===== config.mk =====
export PLATFORM = ihp-sg13g2
export DESIGN_NAME = fft4_elastic
export DESIGN_NICKNAME = d
export VERILOG_FILES = /design/src/rtl/fft_pkg.sv /design/src/rtl/fft4_quant.sv /design/src/rtl/fft4_elastic.sv
export SDC_FILE = /design/constraint.sdc
export NUM_CORES = 1
export LEC_CHECK = 0
export ABC_AREA = 1
export BUFFER_PORTS_ARGS = -buffer_cell sg13g2_buf_2
export CORE_MARGIN = 24
export CORE_UTILIZATION = 60
export CTS_CLUSTER_DIAMETER = 40
export DETAILED_ROUTE_END_ITERATION = 8
export GPL_TIMING_DRIVEN = 0
export PLACE_DENSITY = 0.89
export SLEW_MARGIN = 30
export SYNTH_ARGS = -nofsm -noshare
export SYNTH_HDL_FRONTEND = slang
export SYNTH_SLANG_ARGS = --single-unit

===== constraint.sdc =====
create_clock -name i_clk -period 2.2 [get_ports i_clk]
set_input_delay 0.11 -clock i_clk [delete_from_list [all_inputs] [get_ports i_clk]]
set_output_delay 0.11 -clock i_clk [all_outputs]
set_load 0.03 [all_outputs]

===== src/rtl/fft_pkg.sv =====
// ---------------------------------------------------------------------------
// fft_pkg
// Shared definitions for the fft4_elastic radix-4 butterfly:
//   - FFT_FWD / FFT_INV : values of the i_inverse mode bit
//   - cplx_w            : width of a packed complex word {real, imag}
//   - fft_quant         : arithmetic right shift (optional round half-up),
//                         then saturation to a signed output width; reports
//                         whether the value was clamped
// ---------------------------------------------------------------------------
package fft_pkg;

  localparam logic FFT_FWD = 1'b0;
  localparam logic FFT_INV = 1'b1;

  // Working width for quantisation; wide enough that the rounding add can
  // never overflow for any realistic component width.
  localparam int QW = 32;

  function automatic int cplx_w(input int nb);
    return 2 * nb;
  endfunction

  function automatic logic signed [QW-1:0] fft_quant(
    input  logic signed [QW-1:0] i_x,
    input  int                   i_d,
    input  int                   i_nb_out,
    input  logic                 i_rnd,
    output logic                 o_clamp
  );
    logic signed [QW-1:0] v_t;
    logic signed [QW-1:0] v_one;
    logic signed [QW-1:0] v_hi;
    logic signed [QW-1:0] v_lo;
    v_one   = 1;
    v_t     = i_x;
    o_clamp = 1'b0;
    if (i_rnd && (i_d > 0)) begin
      v_t = v_t + (v_one <<< (i_d - 1));
    end
    v_t  = v_t >>> i_d;
    v_hi = (v_one <<< (i_nb_out - 1)) - v_one;
    v_lo = -v_hi - v_one;
    if (v_t > v_hi) begin
      v_t     = v_hi;
      o_clamp = 1'b1;
    end else if (v_t < v_lo) begin
      v_t     = v_lo;
      o_clamp = 1'b1;
    end
    return v_t;
  endfunction

endpackage


===== src/rtl/fft4_quant.sv =====
// ---------------------------------------------------------------------------
// fft4_quant
// Per-component quantiser: discards D_BASE + i_shift LSBs (floor, or round
// half-up when FFT4_ROUND_EN is defined) and saturates to NB_OUT bits.
// Configuration macro: FFT4_ROUND_EN (defined = round half-up, else floor).
// Ports:
//   i_x      in   NB_IN   signed component from the butterfly
//   i_shift  in   2       extra right shift for this vector
//   o_q      out  NB_OUT  quantised, saturated component
//   o_clamp  out  1       saturation was applied
// ---------------------------------------------------------------------------
module fft4_quant
  import fft_pkg::*;
#(
  parameter int NB_IN  = 10,
  parameter int NB_OUT = 10,
  parameter int D_BASE = 0
) (
  input  logic signed [NB_IN-1:0]  i_x,
  input  logic        [1:0]        i_shift,
  output logic signed [NB_OUT-1:0] o_q,
  output logic                     o_clamp
);

`ifdef FFT4_ROUND_EN
  localparam logic ROUND_EN = 1'b1;
`else
  localparam logic ROUND_EN = 1'b0;
`endif

  logic signed [QW-1:0] w_q;
  logic                 w_clamp;
  logic                 w_unused_hi;

  always_comb begin
    w_clamp = 1'b0;
    w_q     = fft_quant(QW'(i_x), D_BASE + int'(i_shift), NB_OUT, ROUND_EN, w_clamp);
  end

  // After saturation the upper bits are pure sign extension.
  assign o_q         = w_q[NB_OUT-1:0];
  assign o_clamp     = w_clamp;
  assign w_unused_hi = ^w_q[QW-1:NB_OUT];

endmodule


===== src/rtl/fft4_elastic.sv =====
// ---------------------------------------------------------------------------
// fft4_elastic
// Radix-4 DIT butterfly, 4 complex samples in / 4 complex bins out per
// transfer, 3-stage pipeline with valid/ready back-pressure, runtime
// forward/inverse, per-vector right-shift scaling and sticky saturation flag.
// Configuration macro: FFT4_ROUND_EN (see fft4_quant); port list identical.
// Ports:
//   i_clk, i_rst        clock, synchronous active-high reset
//   i_x0..i_x3          complex inputs {real, imag}, NB_INPUT each
//   i_valid / o_ready   input handshake
//   i_inverse, i_shift  mode and scaling, travel with the vector
//   i_clr_sat           clears o_sat (wins over a same-cycle set)
//   o_x0..o_x3          complex outputs {real, imag}, NB_OUTPUT each
//   o_valid / i_ready   output handshake
//   o_sat               sticky: a transferred-out component was clamped
// ---------------------------------------------------------------------------
module fft4_elastic
  import fft_pkg::*;
#(
  parameter int NB_INPUT   = 8,
  parameter int NBF_INPUT  = 7,
  parameter int NB_OUTPUT  = 10,
  parameter int NBF_OUTPUT = 7
) (
  input  logic                           i_clk,
  input  logic                           i_rst,
  input  logic [cplx_w(NB_INPUT)-1:0]    i_x0,
  input  logic [cplx_w(NB_INPUT)-1:0]    i_x1,
  input  logic [cplx_w(NB_INPUT)-1:0]    i_x2,
  input  logic [cplx_w(NB_INPUT)-1:0]    i_x3,
  input  logic                           i_valid,
  output logic                           o_ready,
  input  logic                           i_inverse,
  input  logic [1:0]                     i_shift,
  input  logic                           i_clr_sat,
  output logic [cplx_w(NB_OUTPUT)-1:0]   o_x0,
  output logic [cplx_w(NB_OUTPUT)-1:0]   o_x1,
  output logic [cplx_w(NB_OUTPUT)-1:0]   o_x2,
  output logic [cplx_w(NB_OUTPUT)-1:0]   o_x3,
  output logic                           o_valid,
  input  logic                           i_ready,
  output logic                           o_sat
);

  localparam int NB_S2  = NB_INPUT + 1;
  localparam int NB_S3  = NB_INPUT + 2;
  localparam int D_BASE = NBF_INPUT - NBF_OUTPUT;

  logic                        w_adv;
  logic signed [NB_INPUT-1:0]  w_a_re [4];
  logic signed [NB_INPUT-1:0]  w_a_im [4];
  logic signed [NB_INPUT-1:0]  r_s1_re [4];
  logic signed [NB_INPUT-1:0]  r_s1_im [4];
  logic                        r_v1;
  logic                        r_s1_inv;
  logic [1:0]                  r_s1_shift;
  // S2 slots: 0 = e0, 1 = e1, 2 = p, 3 = d
  logic signed [NB_S2-1:0]     r_s2_re [4];
  logic signed [NB_S2-1:0]     r_s2_im [4];
  logic                        r_v2;
  logic                        r_s2_inv;
  logic [1:0]                  r_s2_shift;
  logic signed [NB_S3-1:0]     w_rot_re;
  logic signed [NB_S3-1:0]     w_rot_im;
  logic signed [NB_S3-1:0]     w_x_re [4];
  logic signed [NB_S3-1:0]     w_x_im [4];
  logic signed [NB_OUTPUT-1:0] w_q_re [4];
  logic signed [NB_OUTPUT-1:0] w_q_im [4];
  logic [3:0]                  w_clamp_re;
  logic [3:0]                  w_clamp_im;
  logic signed [NB_OUTPUT-1:0] r_o_re [4];
  logic signed [NB_OUTPUT-1:0] r_o_im [4];
  logic                        r_v3;
  logic                        r_clamp3;
  logic                        r_sat;

  // All stages move together, so one enable covers the whole pipe.
  assign w_adv   = !r_v3 || i_ready;
  assign o_ready = w_adv;
  assign o_valid = r_v3;
  assign o_sat   = r_sat;

  assign w_a_re[0] = i_x0[2*NB_INPUT-1:NB_INPUT];
  assign w_a_im[0] = i_x0[NB_INPUT-1:0];
  assign w_a_re[1] = i_x1[2*NB_INPUT-1:NB_INPUT];
  assign w_a_im[1] = i_x1[NB_INPUT-1:0];
  assign w_a_re[2] = i_x2[2*NB_INPUT-1:NB_INPUT];
  assign w_a_im[2] = i_x2[NB_INPUT-1:0];
  assign w_a_re[3] = i_x3[2*NB_INPUT-1:NB_INPUT];
  assign w_a_im[3] = i_x3[NB_INPUT-1:0];

  // Data registers of S1/S2 need no reset: their valids qualify them.
  always_ff @(posedge i_clk) begin
    if (w_adv) begin
      r_s1_re    <= w_a_re;
      r_s1_im    <= w_a_im;
      r_s1_inv   <= i_inverse;
      r_s1_shift <= i_shift;
      r_s2_re[0] <= NB_S2'(r_s1_re[0]) + NB_S2'(r_s1_re[2]);
      r_s2_im[0] <= NB_S2'(r_s1_im[0]) + NB_S2'(r_s1_im[2]);
      r_s2_re[1] <= NB_S2'(r_s1_re[0]) - NB_S2'(r_s1_re[2]);
      r_s2_im[1] <= NB_S2'(r_s1_im[0]) - NB_S2'(r_s1_im[2]);
      r_s2_re[2] <= NB_S2'(r_s1_re[1]) + NB_S2'(r_s1_re[3]);
      r_s2_im[2] <= NB_S2'(r_s1_im[1]) + NB_S2'(r_s1_im[3]);
      r_s2_re[3] <= NB_S2'(r_s1_re[1]) - NB_S2'(r_s1_re[3]);
      r_s2_im[3] <= NB_S2'(r_s1_im[1]) - NB_S2'(r_s1_im[3]);
      r_s2_inv   <= r_s1_inv;
      r_s2_shift <= r_s1_shift;
    end
  end

  // rot = -j*d (forward) = (d_im, -d_re); +j*d (inverse) = (-d_im, d_re)
  always_comb begin
    w_rot_re = NB_S3'(r_s2_im[3]);
    w_rot_im = -NB_S3'(r_s2_re[3]);
    if (r_s2_inv == FFT_INV) begin
      w_rot_re = -NB_S3'(r_s2_im[3]);
      w_rot_im = NB_S3'(r_s2_re[3]);
    end
    w_x_re[0] = NB_S3'(r_s2_re[0]) + NB_S3'(r_s2_re[2]);
    w_x_im[0] = NB_S3'(r_s2_im[0]) + NB_S3'(r_s2_im[2]);
    w_x_re[2] = NB_S3'(r_s2_re[0]) - NB_S3'(r_s2_re[2]);
    w_x_im[2] = NB_S3'(r_s2_im[0]) - NB_S3'(r_s2_im[2]);
    w_x_re[1] = NB_S3'(r_s2_re[1]) + w_rot_re;
    w_x_im[1] = NB_S3'(r_s2_im[1]) + w_rot_im;
    w_x_re[3] = NB_S3'(r_s2_re[1]) - w_rot_re;
    w_x_im[3] = NB_S3'(r_s2_im[1]) - w_rot_im;
  end

  for (genvar k = 0; k < 4; k++) begin : g_bin
    fft4_quant #(.NB_IN(NB_S3), .NB_OUT(NB_OUTPUT), .D_BASE(D_BASE)) u_q_re (
      .i_x     (w_x_re[k]),
      .i_shift (r_s2_shift),
      .o_q     (w_q_re[k]),
      .o_clamp (w_clamp_re[k])
    );
    fft4_quant #(.NB_IN(NB_S3), .NB_OUT(NB_OUTPUT), .D_BASE(D_BASE)) u_q_im (
      .i_x     (w_x_im[k]),
      .i_shift (r_s2_shift),
      .o_q     (w_q_im[k]),
      .o_clamp (w_clamp_im[k])
    );
  end

  always_ff @(posedge i_clk) begin
    if (i_rst) begin
      r_v1     <= 1'b0;
      r_v2     <= 1'b0;
      r_v3     <= 1'b0;
      r_clamp3 <= 1'b0;
      r_sat    <= 1'b0;
      for (int k = 0; k < 4; k++) begin
        r_o_re[k] <= '0;
        r_o_im[k] <= '0;
      end
    end else begin
      if (w_adv) begin
        r_v1     <= i_valid;
        r_v2     <= r_v1;
        r_v3     <= r_v2;
        r_o_re   <= w_q_re;
        r_o_im   <= w_q_im;
        r_clamp3 <= |{w_clamp_re, w_clamp_im};
      end
      // Only a vector actually handed downstream may set the flag.
      if (i_clr_sat) begin
        r_sat <= 1'b0;
      end else if (r_v3 && i_ready && r_clamp3) begin
        r_sat <= 1'b1;
      end
    end
  end

  assign o_x0 = {r_o_re[0], r_o_im[0]};
  assign o_x1 = {r_o_re[1], r_o_im[1]};
  assign o_x2 = {r_o_re[2], r_o_im[2]};
  assign o_x3 = {r_o_re[3], r_o_im[3]};

endmodule


==> flow_summary.toml <==
[run_status]
status = "finished, violations left"
violations = "setup timing"

[die]
fp-row-count = 52
fp.coreArea_um2 = 39400
io_pins = 155
die_width_um = 249
num_tap_cells = 0
die-area_um2 = 61900
initial_core_util_pct = 61.3
die_h_um = 249

[layout]
n_antenna_cell = 0
drive_gt1_share_pct = 16.0
num-nets-final = 2364
synthToLayoutAreaGrowth_pct = 33.3
final_cells = 2326

[logic_synthesis]
synth_area_leader_cell = "dfrbpq_1"
synth_common_cells = "dfrbpq_1 (221), a21oi_1 (207), o21ai_1 (184)"
synth_seq_cells = 221
ys_seq_area_share_pct = 44.8
synthCells = 1668
syn_area_per_cell_um2 = 14.5
netlist_area_um2 = 24200
synthXorXnorAreaFrac_pct = 8.46
yosysWarnings = 1
synth_most_common_cell = "dfrbpq_1"
synth-compound-area-share_pct = 17.9
synth_top_area_share_pct = 44.8
synth_cell_type_count = 33
ys_top_cells_by_area = "dfrbpq_1 (45%), a21oi_1 (7.8%), o21ai_1 (6.9%)"
synth_comb_area_leader = "simple AND/OR/NAND/NOR gates"
synthFlopType = "dfrbpq_1"
muxShareOfSynthArea_pct = 1.43
synth-simple-area-share_pct = 19.8

[grt]
grt_pass1_vias = 13400
grt_start_max_net_pins = 9
grt_pass1_wl_um = 102000
antenna_found_initial = 0
grtUsageTotal_pct = 14.4
grt-ovfl-total = 0

[setup_path]
crit_path_max_fanout = 7
worstSetupPathType = "flip-flop to flip-flop"
cp.required_ns = 2.39
start_kind = "flip-flop"
worstPathArrival_ns = 2.46
end_kind = "flip-flop"

[drt]
first_iter_violations = 1649
routed_wl_um = 73300
route.detailed.drc = 0
first_pass_iters = 5
drtAntennaViolNets = 0
wl_per_cell_um = 31.5
vias_per_cell = 6.40
vias = 14900

[sta]
setup-violations-final = 12
worst_pin_slew_ns = 0.384
fin_crit_ns = 2.27
period_share_pct = 103
relSlewSlack_pct = 84.7
drv_fanout = 0
finClkSkew_ns = 0.0137
fmax_mhz = 441
slew_violations = 0
grt_setup_unrepaired = "true"
fin_ws_ns = -0.0680
hold_viol_final = 0
fin_hold_ws_ns = 0.0397

[placed_design]
dp_hpwl_um = 51000
io_buffer_count = 151
dp_cells = 2117
gp_congestion = 0.547
dp_slack_ns = -0.159

[worst_hold_path]
min_path_type = "primary input to flip-flop"

[pwr]
leakage_nw = 767
pwr_density_cell_nw_per_um2 = 571
peakVddDrop_mv = 19.8

[job]
drv_cap = 0

[cts]
clk_latency_ns = 0.33
cts-buffers-inserted = 53
cts.path.max_buffers = 3
cts.reportedPaths.clkPinSlew_ns = 0.03
cts-htree-levels = 3
cts_tree = "built"
clock_sinks = 221
root_buffer = "buf_8"
## layer usage
metal / vias up / track usage [%] / wire (µm)
Metal1: 6746 / - / -
Metal2: 6759 / 36.3 / 33400
Metal3: 1323 / 19.9 / 27900
Metal4: 57 / 3.55 / 11600
Metal5: - / 0.106 / 414
## registers in the layout, indices dropped and copies added, names as in the netlist, 2 cells and up
name,count
o_x1,20
o_x3,20
r_s2_shift,2
o_x0,20
r_s2_re,34
r_s1_shift,2
r_s1_re,32
r_s2_im,34
o_x2,20
r_s1_im,32
## cell usage in the layout, fill, tap and decap left out, types with 5 or more instances in the layout
master         netlist  final
nand3_1             81     81
dfrbpq_1           221    218
inv_4                4      8
mux2_1              19     19
nand2_1            164    156
nand2b_1            51     50
nand3b_1             7      7
o21ai_1            184    184
buf_16               0     52
dlygate4sd3_1        0     66
nor2_1             128    126
and2_1              39     39
tiehi                1    221
buf_8               10     29
a21oi_2              5     10
nor2b_1             22     21
a221oi_1            34     34
nor3_1               7      6
inv_2                8     18
buf_4                4      5
a21oi_1            207    202
xnor2_1            105    105
a22oi_1             14     14
nor2_2               7      9
xor2_1              36     36
inv_1              172    178
nand2_2             59     67
buf_1               69    185
buf_2                0    164
## where the power goes
group | internal (mW) | switching (mW) | total [mW]
Sequential | 6.49 | 0.458 | 6.95
Clock | 4.02 | 1.64 | 5.65
Combinational | 2.09 | 3.72 | 5.81
Total | 12.6 | 5.82 | 18.4
## cells by family after synthesis
group / count (synthesis)
and+or+nand+nor: 569
AOI/OAI and AO/OA: 449
buffers and inverters: 267
other: 2
muxes: 19
DFF: 221
xor gates and xnor gates: 141
## worst max-delay path, cell delays in order, from the launching register on
cell	delay, ns
dfrbpq_2	0.18
buf_8	0.09
inv_4	0.05
nand3_1	0.13
nand2b_2	0.18
nor2_2	0.12
buf_1	0.10
nor2_1	0.04
xnor2_1	0.22
xnor2_1	0.22
inv_1	0.10
nand2_1	0.07
nand2_2	0.07
nand2_2	0.04
nand2_2	0.06
nand2b_2	0.05
nand2_2	0.05
nand2_1	0.06
nand2_2	0.07
nand2_2	0.05
nand3_1	0.10
a21oi_1	0.09
## final timing paths
path | from | endpoint | slack (ns) | depth (start not counted)
setup / recovery | r_s2_re[2][0]$_DFFE_PP_ | o_x3[8]$_SDFFE_PP0P_ | -0.07 | 21
hold / removal | i_x0[7] | r_s1_im[31]$_DFFE_PP_ | 0.04 | 2
setup reg to reg | r_s2_re[2][0]$_DFFE_PP_ | o_x3[8]$_SDFFE_PP0P_ | -0.07 | 21
hold reg to reg | r_s2_im[3][2]$_DFFE_PP_ | r_s2_im[3][2]$_DFFE_PP_ | 0.31 | 2
## through the flow
| stage | util (%) | setup TNS [ns] | total power, mW | area [µm²] |
|---|---|---|---|---|
| 2_1_floorplan | - | 0 | 10.4 | 25800 |
| 5_1_grt | 81.8 | -2.29 | 19.0 | 32300 |
| 4_1_cts | 80.5 | 0 | 17.8 | 31800 |
| 6_report | 81.8 | -0.355 | 18.4 | 32300 |
| 3_5_place_dp | 70.3 | -1.13 | 12.1 | 27700 |
| 3_3_place_gp | 68.9 | 0 | 11.8 | 27200 |
## area by class of cell
class	instances	area (µm²)
Multi-Input combinational cell	1178	11600
Sequential cell	221	10800
Fill cell	1325	7190
Timing Repair Buffer	349	3470
Clock buffer	69	2760
Tie cell	222	1610
Inverter	184	1050
Buffer	83	797
Clock inverter	20	140
## repair_timing
item                                   CTS  global route
pin swaps                                5            48
endpoints found under the hold margin   66             0
hold buffers                            66             0
gates resized for setup                  7            33
setup buffers                            7            47
setup endpoints to repair               27            47
Power figures use the tool's default switching activity.
